## config.mk

```make
export PLATFORM = asap7
export DESIGN_NAME = imem_loader
export DESIGN_NICKNAME = d
export VERILOG_FILES = /design/src/rtl/imem_loader.sv
export SDC_FILE = /design/constraint.sdc
export NUM_CORES = 1
export LEC_CHECK = 0
export BUFFER_PORTS_ARGS = -buffer_cell BUFx2_ASAP7_75t_R
export CORE_ASPECT_RATIO = 1.25
export CORE_MARGIN = 1.5
export CORE_UTILIZATION = 30
export CORNER = TC
export DETAILED_ROUTE_END_ITERATION = 8
export GPL_TIMING_DRIVEN = 0
export PLACE_DENSITY = 0.48
export SLEW_MARGIN = 5
export SYNTH_ARGS = -nofsm -noshare
export SYNTH_HDL_FRONTEND = slang
export SYNTH_SLANG_ARGS = --single-unit
```

## constraint.sdc

```tcl
# times in ps, capacitances in fF
create_clock -name clk -period 389 [get_ports clk]
set_input_delay 19.45 -clock clk [delete_from_list [all_inputs] [get_ports clk]]
set_output_delay 19.45 -clock clk [all_outputs]
set_load 2 [all_outputs]
```

## src/rtl/imem_loader.sv

```systemverilog
// imem_loader
//   Write-side loader for the instruction memory. Takes a little-endian byte
//   stream: a 32-bit word count N, then N instruction words. It assembles each
//   word, drives the imem write port, and holds the CPU in reset until the
//   whole image has been written.
//
//   Optional feature macro: IMEM_LOADER_CHECKSUM_EN
//     When defined, a 4-byte LE trailer follows the last word. The trailer must
//     equal the sum of all data words mod 2**32, otherwise the load ends in ERROR.
//
// Ports
//   clk           system clock, all state on posedge
//   rst_n         asynchronous active-low reset
//   start_i       begin a load (sampled only in IDLE/DONE/ERROR)
//   byte_valid_i  byte_data_i is valid
//   byte_data_i   stream byte, LSB-first within each word
//   byte_ready_o  loader accepts a byte this cycle
//   imem_we_o     one-cycle write strobe
//   imem_addr_o   byte address = BASE_ADDR + 4*index
//   imem_wdata_o  assembled word
//   cpu_hold_o    active-high reset request to the CPU core
//   busy_o        load in progress
//   done_o        image loaded OK (level, cleared by next start)
//   error_o       bad length or checksum (level, cleared by next start)
//
// state  | meaning
// IDLE   | waiting for first start since reset
// LEN    | collecting the 4-byte word count N
// DATA   | collecting the 4 bytes of the current word
// WRITE  | one-cycle imem write of the assembled word
// DONE   | image loaded, CPU released
// ERROR  | length (or checksum) rejected, CPU held
// CSUM   | collecting the 4-byte checksum trailer (checksum build only)
module imem_loader #(
  parameter int unsigned ADDR_WIDTH    = 10,
  parameter logic [31:0] BASE_ADDR     = 32'h0,
  parameter bit          HOLD_AT_RESET = 1'b1
) (
  input  logic        clk,
  input  logic        rst_n,
  input  logic        start_i,
  input  logic        byte_valid_i,
  input  logic [7:0]  byte_data_i,
  output logic        byte_ready_o,
  output logic        imem_we_o,
  output logic [31:0] imem_addr_o,
  output logic [31:0] imem_wdata_o,
  output logic        cpu_hold_o,
  output logic        busy_o,
  output logic        done_o,
  output logic        error_o
);

  typedef enum logic [2:0] {
    S_IDLE  = 3'd0,
    S_LEN   = 3'd1,
    S_DATA  = 3'd2,
    S_WRITE = 3'd3,
    S_DONE  = 3'd4,
    S_ERROR = 3'd5
`ifdef IMEM_LOADER_CHECKSUM_EN
    , S_CSUM = 3'd6
`endif
  } state_t;

  localparam logic [31:0]         DEPTH   = 32'd1 << ADDR_WIDTH;
  localparam logic [ADDR_WIDTH:0] IDX_ONE = {{ADDR_WIDTH{1'b0}}, 1'b1};

  state_t                state_q, state_d;
  logic [31:0]           n_q, n_d;
  logic [31:0]           wdata_q, wdata_d;
  logic [ADDR_WIDTH:0]   idx_q, idx_d;
  logic [1:0]            bcnt_q, bcnt_d;
  logic                  done_q, done_d;
  logic                  error_q, error_d;
  logic                  hold_q, hold_d;
`ifdef IMEM_LOADER_CHECKSUM_EN
  logic [31:0]           csum_q, csum_d;
`endif

  logic [31:0]           n_shift;
  logic [31:0]           w_shift;
  logic [ADDR_WIDTH:0]   idx_inc;
  logic                  last_byte;
  logic                  finish;

  always_ff @(posedge clk or negedge rst_n) begin
    if (!rst_n) begin
      state_q <= S_IDLE;
    end else begin
      state_q <= state_d;
    end
  end

  always_ff @(posedge clk or negedge rst_n) begin
    if (!rst_n) begin
      n_q     <= '0;
      wdata_q <= '0;
      idx_q   <= '0;
      bcnt_q  <= '0;
      done_q  <= 1'b0;
      error_q <= 1'b0;
      hold_q  <= HOLD_AT_RESET;
`ifdef IMEM_LOADER_CHECKSUM_EN
      csum_q  <= '0;
`endif
    end else begin
      n_q     <= n_d;
      wdata_q <= wdata_d;
      idx_q   <= idx_d;
      bcnt_q  <= bcnt_d;
      done_q  <= done_d;
      error_q <= error_d;
      hold_q  <= hold_d;
`ifdef IMEM_LOADER_CHECKSUM_EN
      csum_q  <= csum_d;
`endif
    end
  end

  always_comb begin
    state_d      = state_q;
    n_d          = n_q;
    wdata_d      = wdata_q;
    idx_d        = idx_q;
    bcnt_d       = bcnt_q;
    done_d       = done_q;
    error_d      = error_q;
    hold_d       = hold_q;
`ifdef IMEM_LOADER_CHECKSUM_EN
    csum_d       = csum_q;
`endif
    byte_ready_o = 1'b0;
    imem_we_o    = 1'b0;
    busy_o       = 1'b0;
    finish       = 1'b0;

    // Bytes arrive LSB-first, so shifting in from the top leaves byte k at
    // bits [8k+7:8k] after the fourth byte.
    n_shift   = {byte_data_i, n_q[31:8]};
    w_shift   = {byte_data_i, wdata_q[31:8]};
    idx_inc   = idx_q + IDX_ONE;
    last_byte = (bcnt_q == 2'd3);

    case (state_q)
      S_IDLE, S_DONE, S_ERROR: begin
        if (start_i) begin
          state_d = S_LEN;
          idx_d   = '0;
          bcnt_d  = '0;
          done_d  = 1'b0;
          error_d = 1'b0;
          hold_d  = 1'b1;
`ifdef IMEM_LOADER_CHECKSUM_EN
          csum_d  = '0;
`endif
        end
      end
      S_LEN: begin
        byte_ready_o = 1'b1;
        busy_o       = 1'b1;
        if (byte_valid_i) begin
          n_d    = n_shift;
          bcnt_d = bcnt_q + 2'd1;
          if (last_byte) begin
            if (n_shift > DEPTH) begin
              state_d = S_ERROR;
              error_d = 1'b1;
            end else if (n_shift == '0) begin
              finish = 1'b1;
            end else begin
              state_d = S_DATA;
            end
          end
        end
      end
      S_DATA: begin
        byte_ready_o = 1'b1;
        busy_o       = 1'b1;
        if (byte_valid_i) begin
          wdata_d = w_shift;
          bcnt_d  = bcnt_q + 2'd1;
          if (last_byte) begin
            state_d = S_WRITE;
          end
        end
      end
      S_WRITE: begin
        busy_o    = 1'b1;
        imem_we_o = 1'b1;
        idx_d     = idx_inc;
`ifdef IMEM_LOADER_CHECKSUM_EN
        csum_d    = csum_q + wdata_q;
`endif
        // N never exceeds 2**ADDR_WIDTH here, so its low ADDR_WIDTH+1 bits
        // hold the full count.
        if (idx_inc == n_q[ADDR_WIDTH:0]) begin
          finish = 1'b1;
        end else begin
          state_d = S_DATA;
        end
      end
`ifdef IMEM_LOADER_CHECKSUM_EN
      S_CSUM: begin
        byte_ready_o = 1'b1;
        busy_o       = 1'b1;
        if (byte_valid_i) begin
          // N is no longer needed, so its register collects the trailer.
          n_d    = n_shift;
          bcnt_d = bcnt_q + 2'd1;
          if (last_byte) begin
            if (n_shift == csum_q) begin
              state_d = S_DONE;
              done_d  = 1'b1;
              hold_d  = 1'b0;
            end else begin
              state_d = S_ERROR;
              error_d = 1'b1;
            end
          end
        end
      end
`endif
      default: begin
        state_d = S_IDLE;
      end
    endcase

    if (finish) begin
`ifdef IMEM_LOADER_CHECKSUM_EN
      state_d = S_CSUM;
`else
      state_d = S_DONE;
      done_d  = 1'b1;
      hold_d  = 1'b0;
`endif
    end
  end

  assign imem_addr_o  = BASE_ADDR + (32'(idx_q) << 2);
  assign imem_wdata_o = wdata_q;
  assign cpu_hold_o   = hold_q;
  assign done_o       = done_q;
  assign error_o      = error_q;

endmodule
```

==> results of run 1 <==
## kinds of logic after synthesis
family	count (synthesis)	share of synthesized area (%)
AOI/OAI and AO/OA	137	22.04
xor gates and xnor gates	20	5.049
buffers and inverters	102	9.461
DFF	83	49.08
other	2	0.1365
and+or+nand+nor	100	14.24
## worst register-to-register path, stage delays in order, from the launching register on
cell	delay, ps
DFFASRHQNx1	86
OR5x1	57
BUFx6f	26
OR5x1	62
XNOR2x1	27
OR3x1	35
OR4x1	40
AOI22x1	16
## cells in the mapped netlist, types with 7 or more instances
| master | number | area [sq um] |
|---|---|---|
| AOI21x1 | 29 | 3.383 |
| INVx1 | 52 | 2.274 |
| XOR2x2 | 8 | 1.283 |
| OAI21x1 | 7 | 0.8165 |
| XNOR2x2 | 10 | 1.604 |
| NOR2x1 | 13 | 1.137 |
| DFFASRHQNx1 | 83 | 31.46 |
| OA21x2 | 36 | 3.674 |
| AO21x1 | 57 | 4.986 |
| BUFx2 | 48 | 3.499 |
| NAND2x1 | 11 | 0.9623 |
| AND3x1 | 40 | 3.499 |
| OR3x1 | 9 | 0.7873 |
## routing by layer
metal  vias to the layer above  global-route usage (%)
M1                        1756                       -
M2                        2609                   11.90
M3                         183                   12.31
M4                          58                   1.634
M5                           0                   1.706
M6                           0                       0
M7                           -                       0
## timing repair
action                    CTS  global route
hold buffers               24             0
setup buffers               0             0
hold endpoints to repair  103             0
## layout by cell type, fill, tap and decap left out, types with 6 or more instances in the layout
master       netlist  layout
BUFx2             48     130
DFFASRHQNx1       83      83
TIEHIx1            1      83
AO21x1            57      57
INVx1             52      52
AND3x1            40      40
OA21x2            36      36
AOI21x1           29      29
TIELOx1            1      21
NOR2x1            13      13
NAND2x1           11      11
XNOR2x2           10      10
OR3x1              9       9
BUFx4              0       9
XOR2x2             8       8
OAI21x1            7       7
OR4x1              6       6
## power groups by stage
stage                     clock network (W)  registers, W  logic [W]
after floorplan                           0      0.000318   0.000213
after global placement                    0      0.000328   0.000242
after detailed placement                  0      0.000328   0.000246
after CTS                          0.000172      0.000322   0.000251
after global routing               0.000180      0.000325   0.000265
final                              0.000169      0.000320   0.000250
## cell type report
| type | count | area [sq um] |
|---|---|---|
| multi-input combinational | 257 | 26.49 |
| clock buffer | 11 | 1.327 |
| inverter | 52 | 2.274 |
| buffer | 50 | 3.791 |
| fill | 1124 | 129.9 |
| clock inverter | 5 | 0.7290 |
| tap | 120 | 3.499 |
| tie | 104 | 4.549 |
| timing repair buffer | 85 | 6.823 |
| sequential | 83 | 31.46 |
## final timing paths
path,from,to,slack (ps),depth (start not counted)
worst max-delay path,idx_q[1]$_DFFE_PN0P_,state_q[2]$_DFFE_PN0P_,21,7
worst min-delay path,byte_data_i[1],imem_wdata_o[25]$_DFFE_PN0P_,5,4
worst max register to register,idx_q[1]$_DFFE_PN0P_,state_q[2]$_DFFE_PN0P_,21,7
worst min register to register,done_o$_DFFE_PN0P_,done_o$_DFFE_PN0P_,56,1
max in group asynchronous,rst_n,cpu_hold_o$_DFFE_PN1P_,300,6
min in group asynchronous,rst_n,imem_wdata_o[2]$_DFFE_PN0P_,10,5
## flip-flops by register name (all words and copies together), names as in the netlist
| signal | flops |
|---|---|
| error_o | 1 |
| n_q | 32 |
| bcnt_q | 2 |
| cpu_hold_o | 1 |
| done_o | 1 |
| state_q | 3 |
| idx_q | 11 |
| imem_wdata_o | 32 |
## stage by stage
| step | power (W) | worst slack (ps) | hold slack [ps] | utilization [%] | instances |
|---|---|---|---|---|---|
| after floorplan | 0.0005310 | 41.90 | -7.218 | - | 546 |
| after global placement | 0.0005704 | 20.42 | 47.98 | 36.22 | 725 |
| after detailed placement | 0.0005745 | 19.76 | 18.45 | 36.59 | 727 |
| after CTS | 0.0007448 | 20.16 | 2.412 | 38.40 | 767 |
| after global routing | 0.0007700 | 5.371 | 2.249 | 38.40 | 767 |
| final | 0.0007393 | 21.07 | 5.346 | 38.40 | 767 |
==> impl_table.tex, run 1 <==
\begin{tabular}{lr}
\hline
Metric & Value \\
\hline
\multicolumn{2}{l}{\textbf{Setup path}} \\
Most frequent CP cell & OR5x1 \\
Kind of start point of the critical path & flop \\
Classification of the worst setup path & reg -> reg \\
Worst endpoint data arrival time & roughly 410 ps \\
Crit-path slowest cell & DFFASRHQNx1 \\
Gate family responsible for the most delay along the worst path & simple AND/OR/NAND/NOR gates \\
CP Cell Sequence & OR5x1, BUFx6f, OR5x1, XNOR2x1, OR3x1, OR4x1, AOI22x1 \\
Largest fanout on the critical path & 9 \\
Biggest cell delay along the critical path & $\sim$86 ps \\
Crit path required time & approximately 440 ps \\
Capturing element type of the critical path & flop \\
Bufs and invs on worst path & 1 \\
\multicolumn{2}{l}{\textbf{Clock network}} \\
Post-CTS clock slew at the launch and capture registers of the worst setup and hold paths & 27 ps \\
Clk Latency, worst-skew pair & approximately 66 ps \\
CTS tree & built \\
H-tree depth & 3 \\
Root buf cell & BUFx4 \\
Clk buf depth & 2 \\
Total number of clock tree sinks & 83 \\
Gates resized, CTS repair & 0 \\
TritonCTS Buffers & 9 \\
\multicolumn{2}{l}{\textbf{Detailed routing}} \\
Top layer reached by signal wires & M5 \\
Via count of the routed design & 4606 \\
Detailed Route WL & 1406 microns \\
Total length of routed M3 wires & 733 microns \\
Number of detailed-routing iterations run before antenna repair & 4 \\
Number of design rule violations left after detail routing & 0 \\
M4 wirelength from detailed routing & roughly 71 microns \\
Average routed wire per standard cell & 1.833 microns \\
Via density & approximately 6 \\
Initial DRC count & 103 \\
Detailed-routing wirelength on M2 & around 560 microns \\
Post-route ant nets & 0 \\
\multicolumn{2}{l}{\textbf{Pwr}} \\
Reported leakage power & between 60 and 70 nW \\
Psw & 0.0002798 W \\
Total internal power & between 0.0004 and 0.0005 W \\
Gate power share & between 30 and 40\% \\
Power density over cell area & between 9000 and 10000 nW/um\^{}2 \\
Part of the total power dissipated in the clock network & between 20\% and 30\% \\
Net Sw Frac & 37.85\% \\
Part of the total power dissipated in sequential elements & 43.3\% \\
Largest vdd supply drop & $\sim$2.1 mV \\
\multicolumn{2}{l}{\textbf{Synthesis}} \\
Synth warnings & 1 \\
Post-synthesis sequential area ratio & between 40\% and 50\% \\
Synth Instances & around 440 \\
Post-synthesis instance area & approximately 64 sq um \\
Number of synthesized register bits & 83 \\
Syn\_area\_per\_cell & about 0.14 sq um \\
Library cells used by synthesis & 29 \\
Share of synthesized flip-flops with an asynchronous set or reset & 100.0\% \\
Most used flip-flop cell after synthesis & DFFASRHQNx1 \\
\multicolumn{2}{l}{\textbf{STA}} \\
Achievable clock frequency & 2718 MHz \\
Number of setup violations in the final report & 0 \\
Setup repair after global routing missed its margin & false \\
Final critical-path required period & roughly 370 ps \\
Transition at the pin with the smallest max-transition slack & 64.01 ps \\
Setup total negative slack & 0 ps \\
Count of final max-slew check failures & 0 \\
Final hold vios & 0 \\
Worst Skew & slightly above 4 ps \\
Relative slew slack & approximately four fifths \\
Final period util & $\sim$95\% \\
\multicolumn{2}{l}{\textbf{Floorplanning}} \\
Starting utilization of the core area & between 30\% and 40\% \\
Floorplan die width & roughly 16 microns \\
Number of top-level design ports & a little over 80 \\
Die footprint & slightly above 300 sq um \\
Height of the die & 19.34 microns \\
Core outline area & roughly 210 sq um \\
Standard-cell row count & 60 \\
\multicolumn{2}{l}{\textbf{GRT}} \\
Global-route total usage across every layer & $\sim$5.7\% \\
Pin count of the biggest net entering global routing & between 40 and 50 \\
Wire length of the first global-routing pass & 2285 microns \\
Sum of overflow across all layers after global routing & 0 \\
Number of global-route vias before repair & 4417 \\
\multicolumn{2}{l}{\textbf{Worst hold path}} \\
Hold Path Class & in -> reg \\
\multicolumn{2}{l}{\textbf{Finish}} \\
Final instance area & roughly 81 sq um \\
Synthesis-to-finish area growth & 26.27\% \\
Share of layout cells above drive strength 1 & 33.54\% \\
Total Nets Final & 654 \\
Number of diodes & 0 \\
\multicolumn{2}{l}{\textbf{Placement}} \\
Placement-stage cell area & a little under 80 sq um \\
Gpl congestion & around 0.52 \\
Number of buffers inserted by port buffering & just under 60 \\
Half-perimeter wire length of the detailed placement result & 1068 microns \\
\multicolumn{2}{l}{\textbf{Job}} \\
Max-cap violation count & 0 \\
\multicolumn{2}{l}{\textbf{Run status}} \\
Status & finished clean \\
\hline
\end{tabular}
No activity file was read; power rests on OpenSTA's default activity.
==> run 2, diff against run 1 <==
--- a/config.mk
+++ b/config.mk
@@ -12,7 +12,7 @@
 export CORNER = TC
 export DETAILED_ROUTE_END_ITERATION = 8
 export GPL_TIMING_DRIVEN = 0
-export PLACE_DENSITY = 0.48
+export PLACE_DENSITY = 0.49
 export SLEW_MARGIN = 5
 export SYNTH_ARGS = -nofsm -noshare
 export SYNTH_HDL_FRONTEND = slang
==> constraint.sdc (replaced) <==
# times in ps, capacitances in fF
create_clock -name clk -period 300 [get_ports clk]
set_input_delay 15 -clock clk [delete_from_list [all_inputs] [get_ports clk]]
set_output_delay 15 -clock clk [all_outputs]
set_load 2 [all_outputs]
==> run 2 against run 1 <==
  * The flow now finishes with violations (negative setup slack)
  * Global-route usage about the same
  * Setup slack got worse by 51 ps
  * Via count increased by 1.4%
  * Clock-buffer cell count increased by 1
  * Clock power increased by 26%
  * Wire length increased by 1.4%
  * Final area increased by 2.3%
==> impl_table.tex, run 2 (synthesis results as in run 1) <==
\begin{tabular}{lr}
\hline
Metric & Value \\
\hline
\multicolumn{2}{l}{\textbf{Run status}} \\
Status & finished with violations \\
Failing checks & negative setup slack \\
\multicolumn{2}{l}{\textbf{Pwr}} \\
Total internal power & 0.0006109 W (+33\%) \\
Part of the total power dissipated in the clock network & 22.0\% (-0.9 points) \\
Reported leakage power & 66.68 nW (+7.1\%) \\
Psw & 0.0003591 W (+28\%) \\
Power density over cell area & 11720 nW/um\^{}2 (+28\%) \\
Gate power share & 35.2\% (+1.4 points) \\
Largest vdd supply drop & 2.940 mV (+39\%) \\
Part of the total power dissipated in sequential elements & 42.8\% (-0.5 points) \\
Net Sw Frac & 37.02\% (-0.83 points) \\
\multicolumn{2}{l}{\textbf{GRT}} \\
Sum of overflow across all layers after global routing & 0 (unchanged) \\
Wire length of the first global-routing pass & 2266 microns (-0.83\%) \\
Number of global-route vias before repair & 4295 (-2.8\%) \\
Pin count of the biggest net entering global routing & 42 (-2.3\%) \\
M2 track demand over resource & 12.21\% (+0.31 points) \\
M3 track demand over resource in global routing & 12.16\% (-0.16 points) \\
Peak-usage layer in the global routing report & M2 \\
Global-route M4 utilization & 1.284\% (-0.35 points) \\
Global-route total usage across every layer & 5.715\% (+0.032 points) \\
\multicolumn{2}{l}{\textbf{STA}} \\
Final critical-path required period & 330.2 ps (-37.73 ps) \\
Worst path setup slack after routing & -30.19 ps (-51.27 ps) \\
Worst Skew & 4.448 ps (+0.4170 ps) \\
Count of final max-slew check failures & 0 (unchanged) \\
Achievable clock frequency & 3029 MHz (+11\%) \\
Relative slew slack & 76.76\% (-3.2 points) \\
Transition at the pin with the smallest max-transition slack & 74.38 ps (+10.37 ps) \\
Setup repair after global routing missed its margin & true \\
Final hold vios & 0 (unchanged) \\
Final period util & 110.1\% (+15 points) \\
Setup total negative slack & -90.19 ps (-90.19 ps) \\
Number of setup violations in the final report & 4 (+4) \\
\multicolumn{2}{l}{\textbf{Finish}} \\
Number of diodes & 0 (unchanged) \\
Non-filler cells, final & 787 (+2.6\%) \\
Commonest cells after routing, fill and taps aside & BUFx2, DFFASRHQNx1, TIEHIx1 \\
Most frequent standard cell in the layout excluding fill and tap cells & BUFx2 \\
Final instance area & 82.79 sq um (+2.3\%) \\
Share of layout cells above drive strength 1 & 35.68\% (+2.1 points) \\
Synthesis-to-finish area growth & 29.13\% \\
Total Nets Final & 674 (+3.1\%) \\
\multicolumn{2}{l}{\textbf{Clock network}} \\
H-tree depth & 3 (unchanged) \\
TritonCTS Buffers & 9 (unchanged) \\
Clk buf depth & 2 (unchanged) \\
Root buf cell & BUFx4 \\
Clk Latency, worst-skew pair & 66 ps (about the same) \\
CTS tree & built \\
Total number of clock tree sinks & 83 (unchanged) \\
Post-CTS clock slew at the launch and capture registers of the worst setup and hold paths & 27 ps (about the same) \\
\multicolumn{2}{l}{\textbf{Setup path}} \\
Endpoint of the worst register-to-register path & state\_q[2]\$\_DFFE\_PN0P\_ \\
Kind of start point of the critical path & flop \\
Largest fanout on the critical path & 6 (-3) \\
Worst endpoint data arrival time & 377 ps (-37 ps) \\
Bufs and invs on worst path & 1 (unchanged) \\
Instance count on the critical path & 7 (unchanged) \\
Biggest cell delay along the critical path & 66 ps (-20 ps) \\
Most frequent CP cell & OR5x1 \\
Reg2Reg Setup Slack & -30 ps (-51 ps) \\
Crit-path slowest cell & DFFASRHQNx1 \\
Classification of the worst setup path & reg -> reg \\
CP Cell Sequence & OR5x1, BUFx6f, OR5x1, XNOR2x1, OR3x1, OR4x1, AOI22x1 \\
Logic depth of the worst register-to-register path & 7 (unchanged) \\
Capturing element type of the critical path & flop \\
Crit path required time & 347 ps (-89 ps) \\
Gate family responsible for the most delay along the worst path & simple AND/OR/NAND/NOR gates \\
RR Startpoint & idx\_q[4]\$\_DFFE\_PN0P\_ \\
\multicolumn{2}{l}{\textbf{Placement}} \\
Post-Place Cells & 727 (unchanged) \\
Gpl congestion & 0.5139 (-0.23\%) \\
Post-placement setup slack & -62.25 ps (-82.01 ps) \\
Half-perimeter wire length of the detailed placement result & 1063 microns (-0.47\%) \\
Number of buffers inserted by port buffering & 59 (unchanged) \\
Placement-stage cell area & 77.26 sq um (+0.15\%) \\
\multicolumn{2}{l}{\textbf{Floorplanning}} \\
Number of top-level design ports & 82 (unchanged) \\
Core outline area & 210.8 sq um (unchanged) \\
Starting utilization of the core area & 30.41\% (unchanged) \\
Height of the die & 19.34 microns (unchanged) \\
Standard-cell row count & 60 (unchanged) \\
Die footprint & 310.9 sq um (unchanged) \\
Floorplan die width & 16.07 microns (unchanged) \\
\multicolumn{2}{l}{\textbf{Detailed routing}} \\
Average routed wire per standard cell & 1.811 microns (-1.2\%) \\
Via density & 5.934 (-1.2\%) \\
Post-route ant nets & 0 (unchanged) \\
Number of design rule violations left after detail routing & 0 (unchanged) \\
Initial DRC count & 83 (-19\%) \\
Detailed Route WL & 1425 microns (+1.4\%) \\
Via count of the routed design & 4670 (+1.4\%) \\
Number of detailed-routing iterations run before antenna repair & 3 (-1) \\
\multicolumn{2}{l}{\textbf{Worst hold path}} \\
Hold Path Class & in -> reg \\
Worst Hold Launch & byte\_data\_i[3] \\
Number of cells on the worst hold path & 4 (unchanged) \\
Worst Hold End & n\_q[27]\$\_DFFE\_PN0P\_ \\
\multicolumn{2}{l}{\textbf{Job}} \\
Max-cap violation count & 0 (unchanged) \\
\hline
\end{tabular}
## run 2: final cells by class
class                      instances  area (sq um)
fill                            1110         128.0
sequential                        83         31.46
multi-input combinational        257         26.49
timing repair buffer             107         8.894
tie                              104         4.549
buffer                            48         3.791
tap                              120         3.499
inverter                          52         2.318
clock buffer                      12         1.400
clock inverter                     4        0.3791
## run 2: how the worst max path moves through the flow
stage | slack [ps] | end | from
floorplan | -43 | state_q[2]$_DFFE_PN0P_ | idx_q[4]$_DFFE_PN0P_
global placement | -63 | state_q[2]$_DFFE_PN0P_ | idx_q[1]$_DFFE_PN0P_
detailed placement | -62 | state_q[2]$_DFFE_PN0P_ | idx_q[1]$_DFFE_PN0P_
CTS | -33 | state_q[2]$_DFFE_PN0P_ | idx_q[0]$_DFFE_PN0P_
global route | -40 | state_q[2]$_DFFE_PN0P_ | idx_q[4]$_DFFE_PN0P_
finish | -30 | state_q[2]$_DFFE_PN0P_ | idx_q[4]$_DFFE_PN0P_
## run 2: tightest hold or removal path: stages
cell    delay [ps]
BUFx2           15
BUFx2           18
BUFx2           20
AO21x1          21
## run 2: stage by stage
| step | power, W | utilization (%) | hold WS [ps] |
|---|---|---|---|
| after CTS | 0.0009638 | 39.01 | 1.178 |
| final | 0.0009701 | 39.27 | 5.187 |
| after detailed placement | 0.0007447 | 36.65 | 9.478 |
| after global routing | 0.001014 | 39.27 | 0.5098 |
| after global placement | 0.0007383 | 36.22 | 43.35 |
| after floorplan | 0.0006886 | - | -11.67 |
## run 2: power by group through the flow
stage	clock network, W	registers [W]	logic [W]
final	0.000213	0.000415	0.000342
after global routing	0.000228	0.000423	0.000363
after CTS	0.000218	0.000417	0.000328
after detailed placement	0	0.000425	0.000319
after global placement	0	0.000425	0.000313
after floorplan	0	0.000412	0.000276
## run 2: timing repair
action | in CTS | in global routing
hold buffers | 24 | 2
gates resized for setup | 11 | 0
setup endpoints to repair | 15 | 6
endpoints found under the hold margin | 104 | 2
setup buffers | 13 | 7
pin swaps | 11 | 7
## run 2: layer usage
| metal | routed length (microns) | part of all wire, % |
|---|---|---|
| M6 | 0 | 0 |
| M7 | 0 | 0 |
| M4 | 80 | 5.6 |
| M5 | 46 | 3.2 |
| M2 | 559 | 39 |
| M3 | 738 | 52 |
==> run 3, diff against run 2 <==
--- a/config.mk
+++ b/config.mk
@@ -5,9 +5,9 @@
 export SDC_FILE = /design/constraint.sdc
 export NUM_CORES = 1
 export LEC_CHECK = 0
+export ABC_AREA = 1
 export BUFFER_PORTS_ARGS = -buffer_cell BUFx2_ASAP7_75t_R
 export CORE_ASPECT_RATIO = 1.25
-export CORE_MARGIN = 1.5
 export CORE_UTILIZATION = 30
 export CORNER = TC
 export DETAILED_ROUTE_END_ITERATION = 8
==> run 3 against run 2 <==
  * Global-route usage rose by 0.64 points
  * The flow still finishes with violations (negative setup slack)
  * Largest power group unchanged
  * Highest routed layer unchanged
  * Via count rose by 7.7%
  * First-iteration DRC count fell by 8.4%
  * Clock skew rose by 0.47 ps
  * Clock power barely moved
  * Largest cell class is now multi-input combinational cells
  * Hold slack got worse by 1.4 ps
  * Non-clock buffer count fell by 12
  * Final cell count rose by 8.9%
  * Setup slack improved by 20 ps
  * Final area rose by 7.6%
==> impl_table.tex, run 3 <==
\begin{tabular}{lr}
\hline
Metric & Value \\
\hline
\multicolumn{2}{l}{\textbf{Synthesis}} \\
Share of synthesized flip-flops with an asynchronous set or reset & 100.0\% (unchanged) \\
Synth top area cells & DFFASRHQNx1, NOR2x1, AO21x1 \\
Number of synthesized register bits & 83 (unchanged) \\
Cell with the most instances after synthesis & DFFASRHQNx1 \\
Post-synthesis instance area & 69.91 sq um (+9.1\%) \\
Yosys top cell area share & 45.01\% (-4.1 points) \\
Most used flip-flop cell after synthesis & DFFASRHQNx1 \\
Syn\_area\_per\_cell & 0.1363 sq um (-5.6\%) \\
Post-synthesis sequential area ratio & 45.01\% (-4.1 points) \\
Most area-hungry cell type in the Yosys netlist & DFFASRHQNx1 \\
Library cells used by synthesis & 31 (+6.9\%) \\
Synth Instances & 513 (+16\%) \\
Most frequent cells after synthesis & DFFASRHQNx1, INVx1, NOR2x1 \\
Synth warnings & 1 (unchanged) \\
\multicolumn{2}{l}{\textbf{Clock network}} \\
Clk Latency, worst-skew pair & 68 ps (+2 ps) \\
H-tree depth & 3 (unchanged) \\
Total number of clock tree sinks & 83 (unchanged) \\
Clk buf depth & 2 (unchanged) \\
CTS tree & built \\
Post-CTS clock slew at the launch and capture registers of the worst setup and hold paths & 32 ps (+5 ps) \\
Root buf cell & BUFx4 \\
TritonCTS Buffers & 9 (unchanged) \\
\multicolumn{2}{l}{\textbf{Floorplanning}} \\
Floorplan die width & 15.65 microns (-2.6\%) \\
Height of the die & 19.07 microns (-1.4\%) \\
Die footprint & 298.4 sq um (-4.0\%) \\
Number of top-level design ports & 82 (unchanged) \\
Starting utilization of the core area & 30.69\% (+0.28 points) \\
Standard-cell row count & 62 (+3.3\%) \\
Core outline area & 227.8 sq um (+8.0\%) \\
\multicolumn{2}{l}{\textbf{Run status}} \\
Failing checks & negative setup slack \\
Status & finished with violations \\
\multicolumn{2}{l}{\textbf{Setup path}} \\
Reg2Reg Setup Slack & -11 ps (+20 ps) \\
Most frequent CP cell & AOI21x1 \\
Endpoint of the worst register-to-register path & state\_q[2]\$\_DFFE\_PN0P\_ \\
Worst endpoint data arrival time & 360 ps (-17 ps) \\
Capturing element type of the critical path & flop \\
Logic depth of the worst register-to-register path & 11 (+4) \\
RR Startpoint & idx\_q[4]\$\_DFFE\_PN0P\_ \\
Crit path required time & 350 ps (+3 ps) \\
CP Cell Sequence & NOR2x2, NAND2x2, NOR2x2, NAND2x2, BUFx3, AOI21x1, NOR3x1, NAND2x1, NOR2x1, AOI21x1, AOI21x1 \\
Biggest cell delay along the critical path & 75 ps (+9 ps) \\
Kind of start point of the critical path & flop \\
Crit-path slowest cell & DFFASRHQNx1 \\
Classification of the worst setup path & reg -> reg \\
Largest fanout on the critical path & 6 (unchanged) \\
\multicolumn{2}{l}{\textbf{Finish}} \\
Number of diodes & 0 (unchanged) \\
Filler Cell Count & 1210 (+9.0\%) \\
Commonest cells after routing, fill and taps aside & BUFx2, DFFASRHQNx1, TIEHIx1 \\
Synthesis-to-finish area growth & 27.47\% \\
Total Nets Final & 740 (+9.8\%) \\
Most frequent standard cell in the layout excluding fill and tap cells & BUFx2 \\
Share of layout cells above drive strength 1 & 28.51\% (-7.2 points) \\
\multicolumn{2}{l}{\textbf{Detailed routing}} \\
Post-route ant nets & 0 (unchanged) \\
Number of design rule violations left after detail routing & 0 (unchanged) \\
Via density & 5.867 (-1.1\%) \\
Number of detailed-routing iterations run before antenna repair & 3 (unchanged) \\
Via count of the routed design & 5028 (+7.7\%) \\
Initial DRC count & 76 (-8.4\%) \\
Detailed Route WL & 1532 microns (+7.5\%) \\
Average routed wire per standard cell & 1.788 microns (-1.3\%) \\
\multicolumn{2}{l}{\textbf{GRT}} \\
Sum of overflow across all layers after global routing & 0 (unchanged) \\
Wire length of the first global-routing pass & 2428 microns (+7.1\%) \\
Global-route total usage across every layer & 6.359\% (+0.64 points) \\
Number of global-route vias before repair & 4767 (+11\%) \\
Pin count of the biggest net entering global routing & 34 (-19\%) \\
\multicolumn{2}{l}{\textbf{STA}} \\
Final Hold Slack & 3.832 ps (-1.355 ps) \\
Transition at the pin with the smallest max-transition slack & 100.3 ps (+25.97 ps) \\
Setup total negative slack & -32.62 ps (+57.58 ps) \\
Relative slew slack & 68.64\% (-8.1 points) \\
Number of setup violations in the final report & 4 (unchanged) \\
Final hold vios & 0 (unchanged) \\
Final period util & 103.5\% (-6.6 points) \\
Worst path setup slack after routing & -10.54 ps (+19.65 ps) \\
Final critical-path required period & 310.5 ps (-19.65 ps) \\
Worst Skew & 4.920 ps (+0.4729 ps) \\
Achievable clock frequency & 3220 MHz (+6.3\%) \\
Count of final max-slew check failures & 0 (unchanged) \\
Setup repair after global routing missed its margin & true \\
\multicolumn{2}{l}{\textbf{Pwr}} \\
Reported leakage power & 65.05 nW (-2.4\%) \\
Power density over cell area & 11800 nW/um\^{}2 (+0.66\%) \\
Largest vdd supply drop & 2.915 mV (-0.85\%) \\
\multicolumn{2}{l}{\textbf{Placement}} \\
Number of buffers inserted by port buffering & 60 (+1.7\%) \\
Half-perimeter wire length of the detailed placement result & 1156 microns (+8.7\%) \\
Gpl congestion & 0.5399 (+5.1\%) \\
\multicolumn{2}{l}{\textbf{Job}} \\
Max-cap violation count & 0 (unchanged) \\
\multicolumn{2}{l}{\textbf{Worst hold path}} \\
Hold Path Class & in -> async \\
\hline
\end{tabular}
run 3: through the flow:
stage               power (W)  util (%)  setup slack (ps)  instance area [sq um]  instances
floorplan           0.0007619         -            -18.77                  74.39        615
global placement    0.0008259     36.16            -45.20                  82.38        799
detailed placement  0.0008309     36.45            -48.84                  83.03        801
CTS                  0.001053     38.91            -11.85                  88.63        853
global route         0.001097     39.12            -21.64                  89.11        857
finish               0.001051     39.12            -10.54                  89.11        857
run 3: report_power, final:
| part | switching (W) | total (W) | internal [W] |
|---|---|---|---|
| Clock | 0.000142 | 0.000215 | 0.0000725 |
| Sequential | 0.0000781 | 0.000425 | 0.000347 |
| Combinational | 0.000223 | 0.000411 | 0.000188 |
| Total | 0.000444 | 0.00105 | 0.000607 |
run 3: logic make-up (layout without fill, tap and decap cells):
logic type             count (synthesis)  in the layout  synth area share, %
AND/OR/NAND/NOR                      176            176                25.38
buffers and inverters                123            241                9.718
AO/OA/AOI/OAI                        118            118                17.25
flip-flops                            83             83                45.01
XOR/XNOR                              11             11                2.523
other                                  2            104               0.1251
run 3: worst max-delay path, delay by kind of cell, from the launching register on:
| family | cells | cell delay [ps] |
|---|---|---|
| AND/OR/NAND/NOR | 7 | 145 |
| flip-flops | 1 | 75 |
| AO/OA/AOI/OAI | 3 | 42 |
| buffers and inverters | 1 | 26 |
run 3: final cells by class:
type	instances	area (sq um)	share of cell area (%)
timing repair buffer	102	8.179	9.179
multi-input combinational	305	31.92	35.81
tie	104	4.549	5.105
clock inverter	7	1.429	1.603
tap	124	3.616	4.058
inverter	82	3.703	4.156
buffer	41	3.339	3.747
clock buffer	9	0.9185	1.031
sequential	83	31.46	35.31
run 3: how the worst max path moves through the flow:
stage                               startpoint                      to  slack (ps)  cells past startpoint
after floorplan           idx_q[2]$_DFFE_PN0P_  state_q[1]$_DFFE_PN0P_         -19                     10
after global placement    idx_q[2]$_DFFE_PN0P_  state_q[1]$_DFFE_PN0P_         -45                     10
after detailed placement  idx_q[2]$_DFFE_PN0P_  state_q[1]$_DFFE_PN0P_         -49                     10
after CTS                 idx_q[3]$_DFFE_PN0P_  state_q[1]$_DFFE_PN0P_         -12                     10
after global routing      idx_q[6]$_DFFE_PN0P_  state_q[2]$_DFFE_PN0P_         -22                     11
final                     idx_q[4]$_DFFE_PN0P_  state_q[2]$_DFFE_PN0P_         -11                     11
run 3: what timing repair did:
action / CTS / global route
hold endpoints to repair: 101 / 1
pin swaps: 11 / 3
gates cloned: 0 / 0
endpoints found under the setup margin: 72 / 34
resized for setup: 13 / 4
setup buffers: 13 / 3
hold buffers: 23 / 1
run 3: metal layers:
metal | GRT usage [%] | vias up | routed length, microns
M7 | 0 | - | 0
M6 | 0 | 0 | 0
M5 | 2.556 | 0 | 62
M4 | 1.402 | 61 | 98
M3 | 13.36 | 232 | 784
M2 | 13.63 | 2795 | 587
M1 | - | 1940 | -
